`src/rtl/min_n_scan_pkg.sv`:
```
// Shared types and defaults for the min_n_scan extremum finder.
package min_n_scan_pkg;

    typedef enum logic [2:0] {
        S_START = 3'd0,
        S_WAIT  = 3'd1,
        S_SCAN  = 3'd2,
        S_OUT   = 3'd3,
        S_REL   = 3'd4
    } state_t;

    localparam logic MODE_MIN = 1'b0;
    localparam logic MODE_MAX = 1'b1;

    localparam int DEF_N = 3;
    localparam int DEF_W = 8;

endpackage

```
`src/rtl/min_n_scan_cmp_sel.sv`:
```
// Unsigned compare built on a single subtractor's borrow, plus min/max select.
// take=1 means the candidate should replace the accumulator (strict compare).
module cmp_sel
    import min_n_scan_pkg::*;
#(
    parameter int W = DEF_W
) (
    input  logic [W-1:0] cand,
    input  logic [W-1:0] acc,
    input  logic         mode,
    output logic         take
);

    logic [W:0] diff;
    logic       cand_lt;
    logic       cand_gt;

    assign diff    = {1'b0, cand} - {1'b0, acc};
    assign cand_lt = diff[W];
    // No borrow and a non-zero difference means strictly greater.
    assign cand_gt = ~diff[W] & (|diff[W-1:0]);
    assign take    = (mode == MODE_MAX) ? cand_gt : cand_lt;

endmodule

```
`src/rtl/min_n_scan.sv`:
```
// N-channel min/max finder: soc/eoc conversion handshake, serial scan, dav_/rfd output.
// Define MIN_N_SCAN_IDX_EN to add the idx port reporting the winning channel.
module min_n_scan
    import min_n_scan_pkg::*;
#(
    parameter int N  = DEF_N,
    parameter int W  = DEF_W,
    parameter int IW = (N > 1) ? $clog2(N) : 1
) (
    input  logic           clock,
    input  logic           reset,
    input  logic [N-1:0]   eoc,
    input  logic [N*W-1:0] x,
    input  logic           mode,
    input  logic           rfd,
    output logic           soc,
    output logic           dav_,
    output logic [W-1:0]   ext
`ifdef MIN_N_SCAN_IDX_EN
    ,
    output logic [IW-1:0]  idx
`endif
);

    state_t        state_reg;
    state_t        state_next;
    logic [W-1:0]  x_chan [N];
    logic [W-1:0]  x_bank_reg [N];
    logic [W-1:0]  acc_reg;
    logic [IW-1:0] cnt_reg;
    logic          mode_reg;
    logic          soc_reg;
    logic          dav_reg;
    logic [W-1:0]  ext_reg;
    logic [W-1:0]  cand;
    logic          take;
    logic          capture;
    logic          last_cnt;

    for (genvar gi = 0; gi < N; gi++) begin : g_chan
        assign x_chan[gi] = x[gi*W +: W];
    end

    assign capture  = (state_reg == S_WAIT) && (&eoc);
    assign last_cnt = (cnt_reg == IW'(N - 1));

    always_comb begin
        cand = x_bank_reg[0];
        for (int i = 1; i < N; i++) begin
            if (cnt_reg == IW'(i)) begin
                cand = x_bank_reg[i];
            end
        end
    end

    cmp_sel #(.W(W)) u_cmp_sel (
        .cand (cand),
        .acc  (acc_reg),
        .mode (mode_reg),
        .take (take)
    );

    always_comb begin
        state_next = state_reg;
        case (state_reg)
            S_START: if (~|eoc) state_next = S_WAIT;
            S_WAIT:  if (&eoc) state_next = (N == 1) ? S_OUT : S_SCAN;
            S_SCAN:  if (last_cnt) state_next = S_OUT;
            // dav_reg still high means a single-channel result has not been presented yet.
            S_OUT:   if (!dav_reg && !rfd) state_next = S_REL;
            S_REL:   if (rfd) state_next = S_START;
            default: state_next = S_START;
        endcase
    end

    always_ff @(posedge clock) begin
        if (capture) begin
            for (int i = 0; i < N; i++) begin
                x_bank_reg[i] <= x_chan[i];
            end
        end
    end

    always_ff @(posedge clock) begin
        if (reset) begin
            state_reg <= S_START;
            soc_reg   <= 1'b0;
            dav_reg   <= 1'b1;
            ext_reg   <= '0;
            cnt_reg   <= '0;
            acc_reg   <= '0;
            mode_reg  <= MODE_MIN;
        end else begin
            state_reg <= state_next;
            soc_reg   <= (state_next == S_START);
            if (capture) begin
                mode_reg <= mode;
                acc_reg  <= x_chan[0];
                cnt_reg  <= IW'(1);
            end else if (state_reg == S_SCAN) begin
                cnt_reg <= cnt_reg + IW'(1);
                if (take) begin
                    acc_reg <= cand;
                end
                if (last_cnt) begin
                    ext_reg <= take ? cand : acc_reg;
                    dav_reg <= 1'b0;
                end
            end
            if (state_reg == S_OUT && dav_reg) begin
                ext_reg <= acc_reg;
                dav_reg <= 1'b0;
            end
            if (state_reg == S_OUT && state_next == S_REL) begin
                dav_reg <= 1'b1;
            end
        end
    end

`ifdef MIN_N_SCAN_IDX_EN
    logic [IW-1:0] aidx_reg;
    logic [IW-1:0] idx_reg;

    always_ff @(posedge clock) begin
        if (reset) begin
            aidx_reg <= '0;
            idx_reg  <= '0;
        end else begin
            if (capture) begin
                aidx_reg <= '0;
            end else if (state_reg == S_SCAN) begin
                if (take) begin
                    aidx_reg <= cnt_reg;
                end
                if (last_cnt) begin
                    idx_reg <= take ? cnt_reg : aidx_reg;
                end
            end
            if (state_reg == S_OUT && dav_reg) begin
                idx_reg <= aidx_reg;
            end
        end
    end

    assign idx = idx_reg;
`endif

    assign soc  = soc_reg;
    assign dav_ = dav_reg;
    assign ext  = ext_reg;

endmodule

```
`config.mk`:
```
export PLATFORM = asap7
export DESIGN_NAME = min_n_scan
export DESIGN_NICKNAME = d
export VERILOG_FILES = /design/src/rtl/min_n_scan_pkg.sv /design/src/rtl/min_n_scan_cmp_sel.sv /design/src/rtl/min_n_scan.sv
export SDC_FILE = /design/constraint.sdc
export NUM_CORES = 1
export LEC_CHECK = 0
export ABC_AREA = 1
export BUFFER_PORTS_ARGS = -buffer_cell BUFx4_ASAP7_75t_R
export CAP_MARGIN = 20
export CORE_MARGIN = 1
export CORE_UTILIZATION = 30
export CORNER = TC
export CTS_CLUSTER_SIZE = 24
export DETAILED_ROUTE_END_ITERATION = 16
export MAX_ROUTING_LAYER = M5
export REMOVE_ABC_BUFFERS = 1
export SLEW_MARGIN = 20
export SYNTH_ARGS = -nofsm -noshare
export SYNTH_HDL_FRONTEND = slang
export SYNTH_SLANG_ARGS = --single-unit
```
`constraint.sdc`:
```
# times in ps, capacitances in fF
create_clock -name clock -period 660 [get_ports clock]
set_clock_uncertainty 10 [all_clocks]
set_input_delay 165 -clock clock [delete_from_list [all_inputs] [get_ports clock]]
set_output_delay 165 -clock clock [all_outputs]
set_load 5 [all_outputs]
```
* Word-level counts from Yosys, hierarchy flattened *
Memories as Yosys holds them, arrays and structs flattened.
Cells that the tools add are included.

word-level totals
  memory bits (writable) = 24
  memories = 1
  bits in latches = 0
  bits in read-only memories = 0
  output and inout bits = 10
  input port bits = 31
  register bits = 24
  word-level logic and storage cells = 62

memory list
  name        words  width  read ports  clocked after memory_dff  wr ports  line              text
  x_bank_reg  3      8      3           0                         3         min_n_scan.sv:28  logic [W-1:0] x_bank_reg [N];

cells by class
  mux-type cells = 24
  divide/modulo/power cells = 0
  $mul = 0
  $add $sub $neg = 2
  shift operators = 0
  reductions and logical operators = 17
  equality and inequality tests = 8
  magnitude comparators = 0
  bitwise logic cells = 2

operator list
  kind                                                                     number
  8-bit two-way mux                                                        9
  3-bit two-way mux                                                        5
  3-bit one-hot mux with 5 select lines                                    1
  1-bit two-way mux                                                        9
  8-bit by 8-bit subtractor with 9-bit output                              1
  8-bit OR reduction                                                       1
  3-bit by 2-bit equality test with 1-bit output, second input constant    2
  3-bit equality test, second input constant                               2
  3-bit logical NOT                                                        2
  3-bit AND reduction                                                      2
  2-bit nonzero test                                                       3
  1-bit logical AND                                                        4
  2-bit OR reduction                                                       2
  3-bit by 1-bit equality test with 1-bit output, second input constant    1
  3-bit OR reduction                                                       1
  2-bit by 1-bit adder with 2-bit output, second input constant            1
  2-bit by 1-bit equality test with 1-bit output, second input constant    1
  2-bit equality test, second input constant                               1
  1-bit logical NOT                                                        2
  2-bit by 1-bit inequality test with 1-bit output, second input constant  1
  1-bit AND                                                                1
  1-bit inverter                                                           1

* Longest topological paths before layout *
Gate-level depths: netlist of the first run.

  depth in word-level cells = 12
  depth in mapped cells = 18
  depth with buffers taken out = 16

* Modules after synthesis *
From an unflattened synthesis of the first run, not the netlist that was laid out.

unflattened totals
  cells, all modules = 387
  area, all modules = 47.735 um^2

by module, submodules not included
  module      area an instance (um^2)  times used  cells each
  min_n_scan  40.634                   1           313
  cmp_sel     7.100                    1           74

* Least setup slack after synthesis of the first run *
Ideal clock, no wire load.

  path kind = reg2reg
  start = register cnt_reg[1]
  end = register ext_reg[0] (netlist: ext[0])
  data arrival time = 386.4 ps
  data required time = 628.5 ps
  cell stages (with the launch flop) = 18
  path buffers = 2
  period minus slack after synthesis = 417.9 ps
  slack = 242.1 ps
  cells stage by stage = DFFHQNx1 BUFx12f XOR2x2 NOR2x2 INVx2 AOI21x1 NOR2x2 NAND2x2 NOR2x1 OAI21x1 AOI21x1 INVx1 AND3x2 BUFx12f INVx5 AOI21x1 OAI21x1 AOI21x1

between the ends
  word-level cells in the longest chain between the ends = 12
  elaborated cells between the ends (all ways) = 16
  classes of those cells = 1 x add/sub; 2 x eq/ne; 8 x mux; 2 x bitwise; 3 x reduce/logical

ends and longest elaborated chain
  item                                                  line                      text
  start: declaration                                    min_n_scan.sv:30          logic [IW-1:0] cnt_reg;
  start signal: assignment                              min_n_scan.sv:101         cnt_reg <= cnt_reg + IW'(1);
  2-bit by 1-bit equality test with 1-bit output        min_n_scan.sv:50          if (cnt_reg == IW'(i)) begin
  8-bit two-way mux (2 in series)                       min_n_scan.sv:50
  8-bit by 8-bit subtractor with 9-bit output           min_n_scan_cmp_sel.sv:18  assign diff = {1'b0, cand} - {1'b0, acc};
  8-bit OR reduction or 1-bit inverter (tied branches)  min_n_scan_cmp_sel.sv:21  assign cand_gt = ~diff[W] & (|diff[W-1:0]);
  1-bit AND                                             min_n_scan_cmp_sel.sv:21
  1-bit two-way mux                                     min_n_scan_cmp_sel.sv:22  assign take = (mode == MODE_MAX) ? cand_gt : cand_lt;
  8-bit two-way mux                                     n/a
  8-bit two-way mux                                     min_n_scan.sv:105         if (last_cnt) begin
  8-bit two-way mux                                     min_n_scan.sv:100         end else if (state_reg == S_SCAN) begin
  8-bit two-way mux                                     min_n_scan.sv:96          if (capture) begin
  8-bit two-way mux                                     min_n_scan.sv:110         if (state_reg == S_OUT && dav_reg) begin
  end signal: assignment                                min_n_scan.sv:106         ext_reg <= take ? cand : acc_reg;
  end signal: assignment                                min_n_scan.sv:111         ext_reg <= acc_reg;
  end: declaration                                      min_n_scan.sv:34          logic [W-1:0] ext_reg;

Several ways; a longest one is shown, not always the timed one. The select of a mux whose other input is x is not followed.
A chain may end at the register's enable or synchronous reset.

* Worst setup path in the final report of the first run *
  start = register cnt_reg[0]
  end = register acc_reg[6]

between the ends
  word-level cells in the longest chain between the ends = 10
  elaborated cells between the ends (all ways) = 12
  classes of those cells = 1 x add/sub; 2 x eq/ne; 6 x mux; 2 x bitwise; 1 x reduce/logical

ends and longest elaborated chain
  item                                                  line                      text
  2-bit by 1-bit equality test with 1-bit output        min_n_scan.sv:50
  8-bit two-way mux                                     min_n_scan.sv:50
  8-bit two-way mux *                                   min_n_scan.sv:50
  8-bit by 8-bit subtractor with 9-bit output           min_n_scan_cmp_sel.sv:18
  8-bit OR reduction or 1-bit inverter (tied branches)  min_n_scan_cmp_sel.sv:21
  1-bit AND                                             min_n_scan_cmp_sel.sv:21
  1-bit two-way mux                                     min_n_scan_cmp_sel.sv:22
  8-bit two-way mux *                                   min_n_scan.sv:102         if (take) begin
  8-bit two-way mux *                                   min_n_scan.sv:100
  8-bit two-way mux *                                   min_n_scan.sv:96
  end signal: assignment                                min_n_scan.sv:98          acc_reg <= x_chan[0];
  end signal: assignment                                min_n_scan.sv:103         acc_reg <= cand;
  end: declaration                                      min_n_scan.sv:29          logic [W-1:0] acc_reg;

Every way passes the cells marked *; elsewhere a longest branch is shown, timed or not. The select of a mux whose other input is x is not followed.

==> results of run 1 <==
## path summary, 6_finish.rpt
kind         depth (start not counted)    endpoint  slack [ps]
max reg2reg                         13  acc_reg[6]         148
min                                  3      ext[3]          56
min reg2reg                          3      ext[3]          56
max                                 13  acc_reg[6]         148
## report_power, final
group | internal (mW) | leakage (nW) | total [mW] | switching, mW
sequential | 0.104 | 10.7 | 0.112 | 0.00853
combinational | 0.0427 | 37.2 | 0.105 | 0.0618
clock | 0.0216 | 0.972 | 0.0486 | 0.0269
total | 0.168 | 48.9 | 0.265 | 0.0973
## logic make-up after synthesis
group / share of synthesized area [%]
simple gates: 29.1
compound gates: 29.3
buf+inv: 10.4
flops: 28.6
xor+xnor: 2.71
## cell type report
| cell class | count | area, um^2 |
|---|---|---|
| Tap cell | 94 | 2.74 |
| Clock buffer | 7 | 0.787 |
| Multi-Input combinational cell | 274 | 29.9 |
| Inverter | 67 | 3.12 |
| Sequential cell | 48 | 14.0 |
| Timing Repair Buffer | 42 | 4.26 |
| Fill cell | 786 | 107 |
## synth_stat cells, drive strengths merged
cell type and number:
AND2 6, AND3 28, AND4 2, AO21 35, AOI21 39, AOI22 12
BUF 18, DFFHQN 48, INV 67, NAND2 34, NAND3 8, NOR2 40
NOR3 17, OA21 8, OA211 1, OAI21 31, OAI22 3, OR5 2
XNOR2 3, XOR2 5
## critical path: stages, from the launching register on
cell	delay, ps
DFFHQNx1	102
XNOR2x1	67
NAND2x1	35
NAND3x1	41
NAND2x1	25
NOR2x1	21
NAND2x1	13
OAI21x1	24
XOR2x1	28
NOR2x1	13
AOI21x1	53
NOR3x1	37
OAI21x1	20
AOI21x1	11
## metal layers
metal  track usage [%]  vias to the layer above  wire, um
M1                   -                     1400         -
M2                14.5                     1768       444
M3                10.6                      104       434
M4                1.11                       28        46
M5                1.96                        0        42
M6                   -                        0         0
M7                   -                        -         0
## through the flow
stage / hold WS [ps] / area [um^2] / power, mW / instances / setup slack, ps
after floorplan: 55.4 / 47.0 / 0.207 / 389 / 193
after global placement: 56.9 / 54.0 / 0.220 / 525 / 157
after detailed placement: 57.0 / 54.0 / 0.221 / 525 / 150
after CTS: 56.8 / 54.8 / 0.267 / 532 / 145
after global routing: 59.5 / 54.8 / 0.276 / 532 / 125
final: 56.3 / 54.8 / 0.265 / 532 / 148
==> qor.txt, run 1 <==
PLACEMENT
-------------------------------------------------------------------------------------------
Last weighted congestion value of the routability-driven placer                       0.611
DP HPWL                                                                              799 um
Count of port buffers added during placement                                             40

SYNTH
-------------------------------------------------------------------------------------------
Synthesized instance count                                                              407
Share of the yosys chip area belonging to registers                                   28.6%
Total of warnings raised by yosys                                                         2
Dominant cells by area after synthesis                                         DFFHQNx1 29%, AOI21x1 9.3%, OAI21x1 7.4%, AO21x1 6.2%, NOR2x1 6.2%
Flop and latch count out of synthesis                                                    48
Cell Area, Synth                                                                  49.0 um^2
Synthesized area divided by synthesized cell count                               0.120 um^2
Number of library cell types mapped by synthesis                                         31
Cell accounting for the most synthesized area                                      DFFHQNx1
Fraction of synthesized cell area taken by the top area cell type                     28.6%

LAYOUT
-------------------------------------------------------------------------------------------
Share of the core filled with cells in the final layout                               33.9%
Layout net count                                                                        469
Area growth from synthesis to layout                                                  11.9%
Share of final-layout standard cells stronger than drive strength 1                   18.7%
Commonest cells after routing, fill and taps aside                             61 x INVx1, 48 x DFFHQNx1, 45 x BUFx4
Diode insertion count for antenna repair                                                  0
Most common cell after layout, fill and taps aside                                    INVx1
Number of flip-flops in the largest register                                             24

CLOCK TREE
-------------------------------------------------------------------------------------------
Clock tree from TritonCTS                                                              done
Number of instances resized during post-cts repair                                        0
Max clock buf depth                                                                       2
Clock insertion delay at the later pin of the skew report                             59 ps
Clock-pin slew on the worst setup and hold paths                                      27 ps
Clock sink total                                                                         48
CTS buffer count                                                                          5
Root Driver                                                                           BUFx4
Hold-fix buffers at CTS                                                                   0
Number of buffers inserted to repair setup after CTS                                      0
CTS HTree Levels                                                                          2

GLOBAL ROUTE
-------------------------------------------------------------------------------------------
Overall Global Routing Usage                                                          7.50%
Global-route wire length before repair                                              1590 um
Vias in the first global route                                                         3223
Global route total overflow                                                               0
Largest net degree at the start of global routing                                        25

SETUP PATH
-------------------------------------------------------------------------------------------
Arrival time reported for the critical path endpoint                                 554 ps
Biggest fanout along the worst timing path                                                9
Kind of launch point of the worst setup path                                       register
Critical path endpoint category                                                    register
RR Startpoint                                                                    cnt_reg[0]
Kind of critical path                                                            reg -> reg
Worst endpoint required time                                                         702 ps
Crit path from                                                                   cnt_reg[0]

WORST HOLD PATH
-------------------------------------------------------------------------------------------
Path category of the worst min-delay check                                       reg -> reg
Min-delay src                                                                        ext[3]

PWR
-------------------------------------------------------------------------------------------
Leak pwr                                                                            48.9 nW
Worst voltage drop across the vdd grid                                              1.07 mV
Power density relative to cell area                                            4840 nW/um^2

FLOORPLAN
-------------------------------------------------------------------------------------------
I/O Pins                                                                                 41
Die Footprint                                                                      218 um^2
Vert. Die Dim                                                                       14.8 um
Number of cell rows                                                                      47
Die span in x                                                                       14.8 um
Starting Density                                                                      30.3%
Area of the core region                                                            162 um^2

DRT
-------------------------------------------------------------------------------------------
Number of design-rule violations left by the first detailed-router iteration             75
Remaining routing DRC violations                                                          0
Number of optimization iterations in the first detailed-route pass                        3
Routed length per placed instance                                                   1.82 um
Remaining number of nets flagged by the antenna check after routing                       0
Via Count                                                                              3300
Post-detailed-route via-to-cell ratio                                                  6.20
Routed Wire Length                                                                   967 um

TIMING
-------------------------------------------------------------------------------------------
Aggregate negative setup slack                                                         0 ps
Time the final worst path needs with I/O delays and setup                            512 ps
Max-slew violation count                                                                  0
Slew of the pin with the lowest slew margin                                          174 ps
Final hold violation count                                                                0
Worst relative slew slack                                                             45.5%
Setup repair after global routing missed its margin                                   false
Setup violators final                                                                     0
Achievable clock frequency                                                         1950 MHz
Final critical-path share of the clock period                                         77.6%

OUTCOME
-------------------------------------------------------------------------------------------
Outcome                                                                        complete, no violations

FLOW RUN
-------------------------------------------------------------------------------------------
Number of max-capacitance violations reported                                             0

Note: power is estimated with default switching activity, not from simulation.
==> inputs of run 2 (changes only) <==
==> constraint.sdc (replaced) <==
# times in ps, capacitances in fF
create_clock -name clock -period 530 [get_ports clock]
set_clock_uncertainty 10 [all_clocks]
set_input_delay 132.5 -clock clock [delete_from_list [all_inputs] [get_ports clock]]
set_output_delay 132.5 -clock clock [all_outputs]
set_load 5 [all_outputs]
==> qor.txt, run 2 (synthesis results as in run 1) <==
CLOCK TREE
-------------------------------------------------------------------------------------------
Clock insertion delay at the later pin of the skew report                             60 ps   about the same
Clock sink total                                                                         48   unchanged
Clock tree from TritonCTS                                                              done
Root Driver                                                                           BUFx4
CTS HTree Levels                                                                          2   unchanged
Number of instances resized during post-cts repair                                        0   unchanged
Max clock buf depth                                                                       2   unchanged
Number of buffers inserted to repair setup after CTS                                      0   unchanged
CTS buffer count                                                                          5   unchanged
Hold-fix buffers at CTS                                                                   0   unchanged
Clock-pin slew on the worst setup and hold paths                                      29 ps   +2 ps

DRT
-------------------------------------------------------------------------------------------
Number of design-rule violations left by the first detailed-router iteration             47   -37%
Routed length per placed instance                                                   1.83 um   +0.52%
Routed Wire Length                                                                   983 um   +1.7%
Via Count                                                                              3365   +2.0%
Number of optimization iterations in the first detailed-route pass                        4   +1
Remaining routing DRC violations                                                          0   unchanged
Remaining number of nets flagged by the antenna check after routing                       0   unchanged
Post-detailed-route via-to-cell ratio                                                  6.25   +0.83%

LAYOUT
-------------------------------------------------------------------------------------------
Share of the core filled with cells in the final layout                               34.4%   +0.49 points
Area growth from synthesis to layout                                                  13.5%
Number of flip-flops in the largest register                                             24   unchanged
Share of final-layout standard cells stronger than drive strength 1                   19.8%   +1.1 points
Commonest cells after routing, fill and taps aside                             61 x INVx1, 48 x DFFHQNx1, 45 x BUFx4
Layout net count                                                                        474   +1.1%
Post-route cell area                                                              55.6 um^2   +1.4%
Diode insertion count for antenna repair                                                  0   unchanged
Most common cell after layout, fill and taps aside                                    INVx1

GLOBAL ROUTE
-------------------------------------------------------------------------------------------
Largest net degree at the start of global routing                                        32   +28%
Vias in the first global route                                                         3228   +0.16%
Global-route wire length before repair                                              1580 um   -0.69%
Global route total overflow                                                               0   unchanged
Overall Global Routing Usage                                                          7.51%   +0.015 points

TIMING
-------------------------------------------------------------------------------------------
Worst relative slew slack                                                             51.4%   +5.9 points
Final critical-path share of the clock period                                         90.9%   +13 points
Setup violators final                                                                     0   unchanged
Aggregate negative setup slack                                                         0 ps   unchanged
Time the final worst path needs with I/O delays and setup                            482 ps   -30.5 ps
Max-slew violation count                                                                  0   unchanged
Setup repair after global routing missed its margin                                   false
Achievable clock frequency                                                         2080 MHz   +6.3%
Worst hold slack after final layout                                                 56.4 ps   +0.126 ps
Final hold violation count                                                                0   unchanged
Slew of the pin with the lowest slew margin                                          156 ps   -18.8 ps

SETUP PATH
-------------------------------------------------------------------------------------------
Kind of launch point of the worst setup path                                       register
Highest-delay cell along the critical path                                         DFFHQNx1
Crit path from                                                                   cnt_reg[0]
Cell-by-cell trace of the critical path                                        XNOR2x1 > NAND2x1 > INVx2 > OAI21x1 > NAND2x1 > NOR2x1 > AOI21x1 > OAI21x1 > XOR2x1 > NOR2x1 > AOI21x1 > BUFx3 > NOR3x1 > OAI21x1 > AOI21x1
Setup slack on the worst flop-to-flop path                                            48 ps   -99 ps
Arrival time reported for the critical path endpoint                                 516 ps   -38 ps
Slowest stage delay, CP                                                               93 ps   -9 ps
Worst flop-to-flop path endpoint                                                     ext[1]
Biggest fanout along the worst timing path                                                8   -1
Kind of critical path                                                            reg -> reg
RR Startpoint                                                                    cnt_reg[0]
Reg2reg path depth                                                                       15   +2
Critical path endpoint category                                                    register
Worst endpoint required time                                                         565 ps   -137 ps

PWR
-------------------------------------------------------------------------------------------
Power density relative to cell area                                            6250 nW/um^2   +29%
Sum of internal, switching and leakage power                                       0.348 mW   +31%
Leak pwr                                                                            50.3 nW   +3.0%
Worst voltage drop across the vdd grid                                              1.56 mV   +46%

PLACEMENT
-------------------------------------------------------------------------------------------
Count of port buffers added during placement                                             40   unchanged
DP HPWL                                                                              787 um   -1.4%
Last weighted congestion value of the routability-driven placer                       0.596   -2.4%
Post-detailed-placement cell area                                                 54.5 um^2   +0.81%

FLOORPLAN
-------------------------------------------------------------------------------------------
I/O Pins                                                                                 41   unchanged
Die span in x                                                                       14.8 um   unchanged
Starting Density                                                                      30.3%   unchanged
Die Footprint                                                                      218 um^2   unchanged
Area of the core region                                                            162 um^2   unchanged
Number of cell rows                                                                      47   unchanged
Vert. Die Dim                                                                       14.8 um   unchanged

WORST HOLD PATH
-------------------------------------------------------------------------------------------
Min-delay src                                                                        ext[2]
Hold Path Sink                                                                       ext[2]
Path category of the worst min-delay check                                       reg -> reg
Number of cells traversed by the worst hold path                                          3   unchanged

OUTCOME
-------------------------------------------------------------------------------------------
Outcome                                                                        complete, no violations

FLOW RUN
-------------------------------------------------------------------------------------------
Number of max-capacitance violations reported                                             0   unchanged

run 2: cell types whose count changed in the layout (fill, tap and decap cells not counted), sizes merged:
| cell | change |
|---|---|
| BUF | +6 |
run 2: area by class of cell:
type | instances | area [um^2]
flip-flops and latches | 48 | 14.0
fillers | 817 | 106
clock buffers | 8 | 1.14
multi-input cells | 274 | 29.9
inverters | 67 | 3.12
repair buffers | 47 | 4.69
well taps | 94 | 2.74
run 2: worst max-delay path: cells and delay by family, from the launching register on:
| family | cells | cell delay [ps] |
|---|---|---|
| buffers and inverters | 2 | 51 |
| and+or+nand+nor | 5 | 121 |
| xor gates and xnor gates | 2 | 92 |
| AOI/OAI and AO/OA | 6 | 97 |
| DFF | 1 | 93 |
run 2: routing by layer:
| metal | up-vias | routed length [um] | global-route usage (%) |
|---|---|---|---|
| M1 | 1409 | - | - |
| M2 | 1828 | 444 | 13.9 |
| M3 | 101 | 461 | 11.1 |
| M4 | 27 | 41 | 1.13 |
| M5 | 0 | 36 | 1.98 |
| M6 | 0 | 0 | - |
| M7 | - | 0 | - |
run 2: worst max-delay path by stage:
stage                      end  cells past startpoint
floorplan           acc_reg[0]                     15
global placement        ext[7]                     15
detailed placement  acc_reg[4]                     15
CTS                     ext[4]                     15
global route            ext[1]                     15
finish                  ext[1]                     15
run 2: metrics by stage:
step | setup slack [ps] | std cells
after floorplan | 62.8 | 389
after global placement | 55.1 | 530
after detailed placement | 48.4 | 530
after CTS | 49.5 | 538
after global routing | 27.3 | 538
final | 48.3 | 538
run 2: power by group:
| part | switching, mW | internal, mW | total (mW) |
|---|---|---|---|
| Combinational | 0.0778 | 0.0543 | 0.132 |
| Sequential | 0.0102 | 0.129 | 0.139 |
| Clock | 0.0353 | 0.0412 | 0.0765 |
| Total | 0.123 | 0.224 | 0.348 |
==> inputs of run 3 (changes only) <==
--- a/config.mk
+++ b/config.mk
@@ -11,6 +11,7 @@
 export CORE_MARGIN = 1
 export CORE_UTILIZATION = 30
 export CORNER = TC
+export CTS_BUF_LIST = BUFx8_ASAP7_75t_R
 export CTS_CLUSTER_SIZE = 24
 export DETAILED_ROUTE_END_ITERATION = 16
 export MAX_ROUTING_LAYER = M5
==> qor.txt, run 3 (synthesis results as in run 1) <==
PLACEMENT
-------------------------------------------------------------------------------------------
Last weighted congestion value of the routability-driven placer                       0.596   unchanged
Post-detailed-placement cell area                                                 54.5 um^2   unchanged
Minimum setup slack after placement                                                 48.4 ps   unchanged
DP HPWL                                                                              787 um   unchanged
Count of port buffers added during placement                                             40   unchanged

CLOCK TREE
-------------------------------------------------------------------------------------------
Hold-fix buffers at CTS                                                                   0   unchanged
Number of instances resized during post-cts repair                                        0   unchanged
CTS buffer count                                                                          5   unchanged
Clock insertion delay at the later pin of the skew report                             50 ps   -9 ps
Max clock buf depth                                                                       2   unchanged
Clock tree from TritonCTS                                                              done
Number of buffers inserted to repair setup after CTS                                      0   unchanged
Clock sink total                                                                         48   unchanged
Clock-pin slew on the worst setup and hold paths                                      18 ps   -11 ps
Root Driver                                                                           BUFx8
CTS HTree Levels                                                                          2   unchanged

TIMING
-------------------------------------------------------------------------------------------
Final worst slack                                                                   46.7 ps   -1.59 ps
Slew of the pin with the lowest slew margin                                          155 ps   -0.774 ps
Achievable clock frequency                                                         2070 MHz   -0.33%
Max-slew violation count                                                                  0   unchanged
Setup repair after global routing missed its margin                                   false
Setup violators final                                                                     0   unchanged
Aggregate negative setup slack                                                         0 ps   unchanged
Time the final worst path needs with I/O delays and setup                            483 ps   +1.59 ps
Final hold violation count                                                                0   unchanged
Worst relative slew slack                                                             51.6%   +0.24 points
Final critical-path share of the clock period                                         91.2%   +0.30 points

LAYOUT
-------------------------------------------------------------------------------------------
Area growth from synthesis to layout                                                  13.6%   about the same
Share of final-layout standard cells stronger than drive strength 1                   19.6%   -0.23 points
Most common cell after layout, fill and taps aside                                    INVx1
Layout net count                                                                        474   unchanged
Diode insertion count for antenna repair                                                  0   unchanged
Commonest cells after routing, fill and taps aside                             62 x INVx1, 48 x DFFHQNx1, 40 x BUFx4
Post-route cell area                                                              55.7 um^2   about the same
Number of flip-flops in the largest register                                             24   unchanged

PWR
-------------------------------------------------------------------------------------------
Leak pwr                                                                            50.4 nW   about the same
Worst voltage drop across the vdd grid                                              1.41 mV   -9.5%
Sum of internal, switching and leakage power                                       0.348 mW   about the same
Power density relative to cell area                                            6250 nW/um^2   about the same

OUTCOME
-------------------------------------------------------------------------------------------
Outcome                                                                        complete, no violations

FLOORPLAN
-------------------------------------------------------------------------------------------
Vert. Die Dim                                                                       14.8 um   unchanged
I/O Pins                                                                                 41   unchanged
Die span in x                                                                       14.8 um   unchanged
Starting Density                                                                      30.3%   unchanged
Number of cell rows                                                                      47   unchanged
Area of the core region                                                            162 um^2   unchanged
Die Footprint                                                                      218 um^2   unchanged

DRT
-------------------------------------------------------------------------------------------
Remaining routing DRC violations                                                          0   unchanged
Routed Wire Length                                                                   982 um   -0.10%
Remaining number of nets flagged by the antenna check after routing                       0   unchanged
Routed length per placed instance                                                   1.83 um   -0.10%
Number of design-rule violations left by the first detailed-router iteration             38   -19%
Number of optimization iterations in the first detailed-route pass                        3   -1
Via Count                                                                              3366   +0.030%
Post-detailed-route via-to-cell ratio                                                  6.26   about the same

GLOBAL ROUTE
-------------------------------------------------------------------------------------------
M2 Resource Use GR                                                                    14.0%   +0.084 points
Largest net degree at the start of global routing                                        32   unchanged
Global-route wire length before repair                                              1580 um   +0.25%
Fraction of M4 tracks used by global routing                                         0.997%   -0.13 points
Vias in the first global route                                                         3232   +0.12%
Gr busiest metal                                                                         M2
GR M3 Demand/Resource                                                                 11.1%   +0.071 points
Overall Global Routing Usage                                                          7.51%   unchanged
Global route total overflow                                                               0   unchanged

FLOW RUN
-------------------------------------------------------------------------------------------
Number of max-capacitance violations reported                                             0   unchanged

WORST HOLD PATH
-------------------------------------------------------------------------------------------
Path category of the worst min-delay check                                       reg -> reg

SETUP PATH
-------------------------------------------------------------------------------------------
Setup slack on the worst flop-to-flop path                                            47 ps   -2 ps
Critical path endpoint category                                                    register
Kind of launch point of the worst setup path                                       register
Biggest fanout along the worst timing path                                                8   unchanged
Worst flop-to-flop path endpoint                                                     ext[1]
Worst endpoint required time                                                         555 ps   -9 ps
Crit path from                                                                   cnt_reg[0]
Kind of critical path                                                            reg -> reg
Crit path capture                                                                    ext[1]
RR Startpoint                                                                    cnt_reg[0]
Arrival time reported for the critical path endpoint                                 509 ps   -8 ps
Reg2reg path depth                                                                       15   unchanged

## run 3: cell type report
class	count	area, um^2
inverters	67	3.12
repair buffers	47	4.69
fillers	826	106
clock inverters	2	0.131
well taps	94	2.74
flip-flops and latches	48	14.0
clock buffers	6	1.05
multi-input cells	274	29.9
## run 3: report_power, final
group / internal [mW] / total, mW / switching [mW]
clock: 0.0398 / 0.0759 / 0.0361
combinational: 0.0543 / 0.132 / 0.0778
sequential: 0.130 / 0.140 / 0.0102
## run 3: layer usage
layer / up-vias / routed length (um)
M1: 1411 / -
M2: 1814 / 440
M3: 113 / 463
M4: 28 / 42
M5: 0 / 35
M6: 0 / 0
M7: - / 0
## run 3: worst max-delay path, stage by stage (launching register included)
cell      delay [ps]
DFFHQNx1          91
XNOR2x1           63
NAND2x1           34
INVx2             18
OAI21x1           15
NAND2x1           28
NOR2x1            23
AOI21x1           19
OAI21x1           21
XOR2x1            29
NOR2x1            13
AOI21x1           14
BUFx3             33
NOR3x1            23
OAI21x1           14
AOI21x1           15
## run 3: worst min path at each step
stage / from / to / slack (ps) / cells after the start
floorplan: x_bank_reg[0][7] / x_bank_reg[0][7] / 55 / 2
global placement: ext[7] / ext[7] / 57 / 3
detailed placement: x_bank_reg[0][0] / x_bank_reg[0][0] / 57 / 2
CTS: ext[5] / ext[5] / 58 / 3
global route: x_bank_reg[0][0] / x_bank_reg[0][0] / 59 / 2
finish: ext[5] / ext[5] / 57 / 3
## run 3: stage by stage
stage	hold slack, ps	util (%)	cells
global placement	56.8	33.7	530
global route	58.9	34.4	538
floorplan	55.4	-	389
finish	56.7	34.4	538
CTS	57.6	34.4	538
detailed placement	56.9	33.7	530
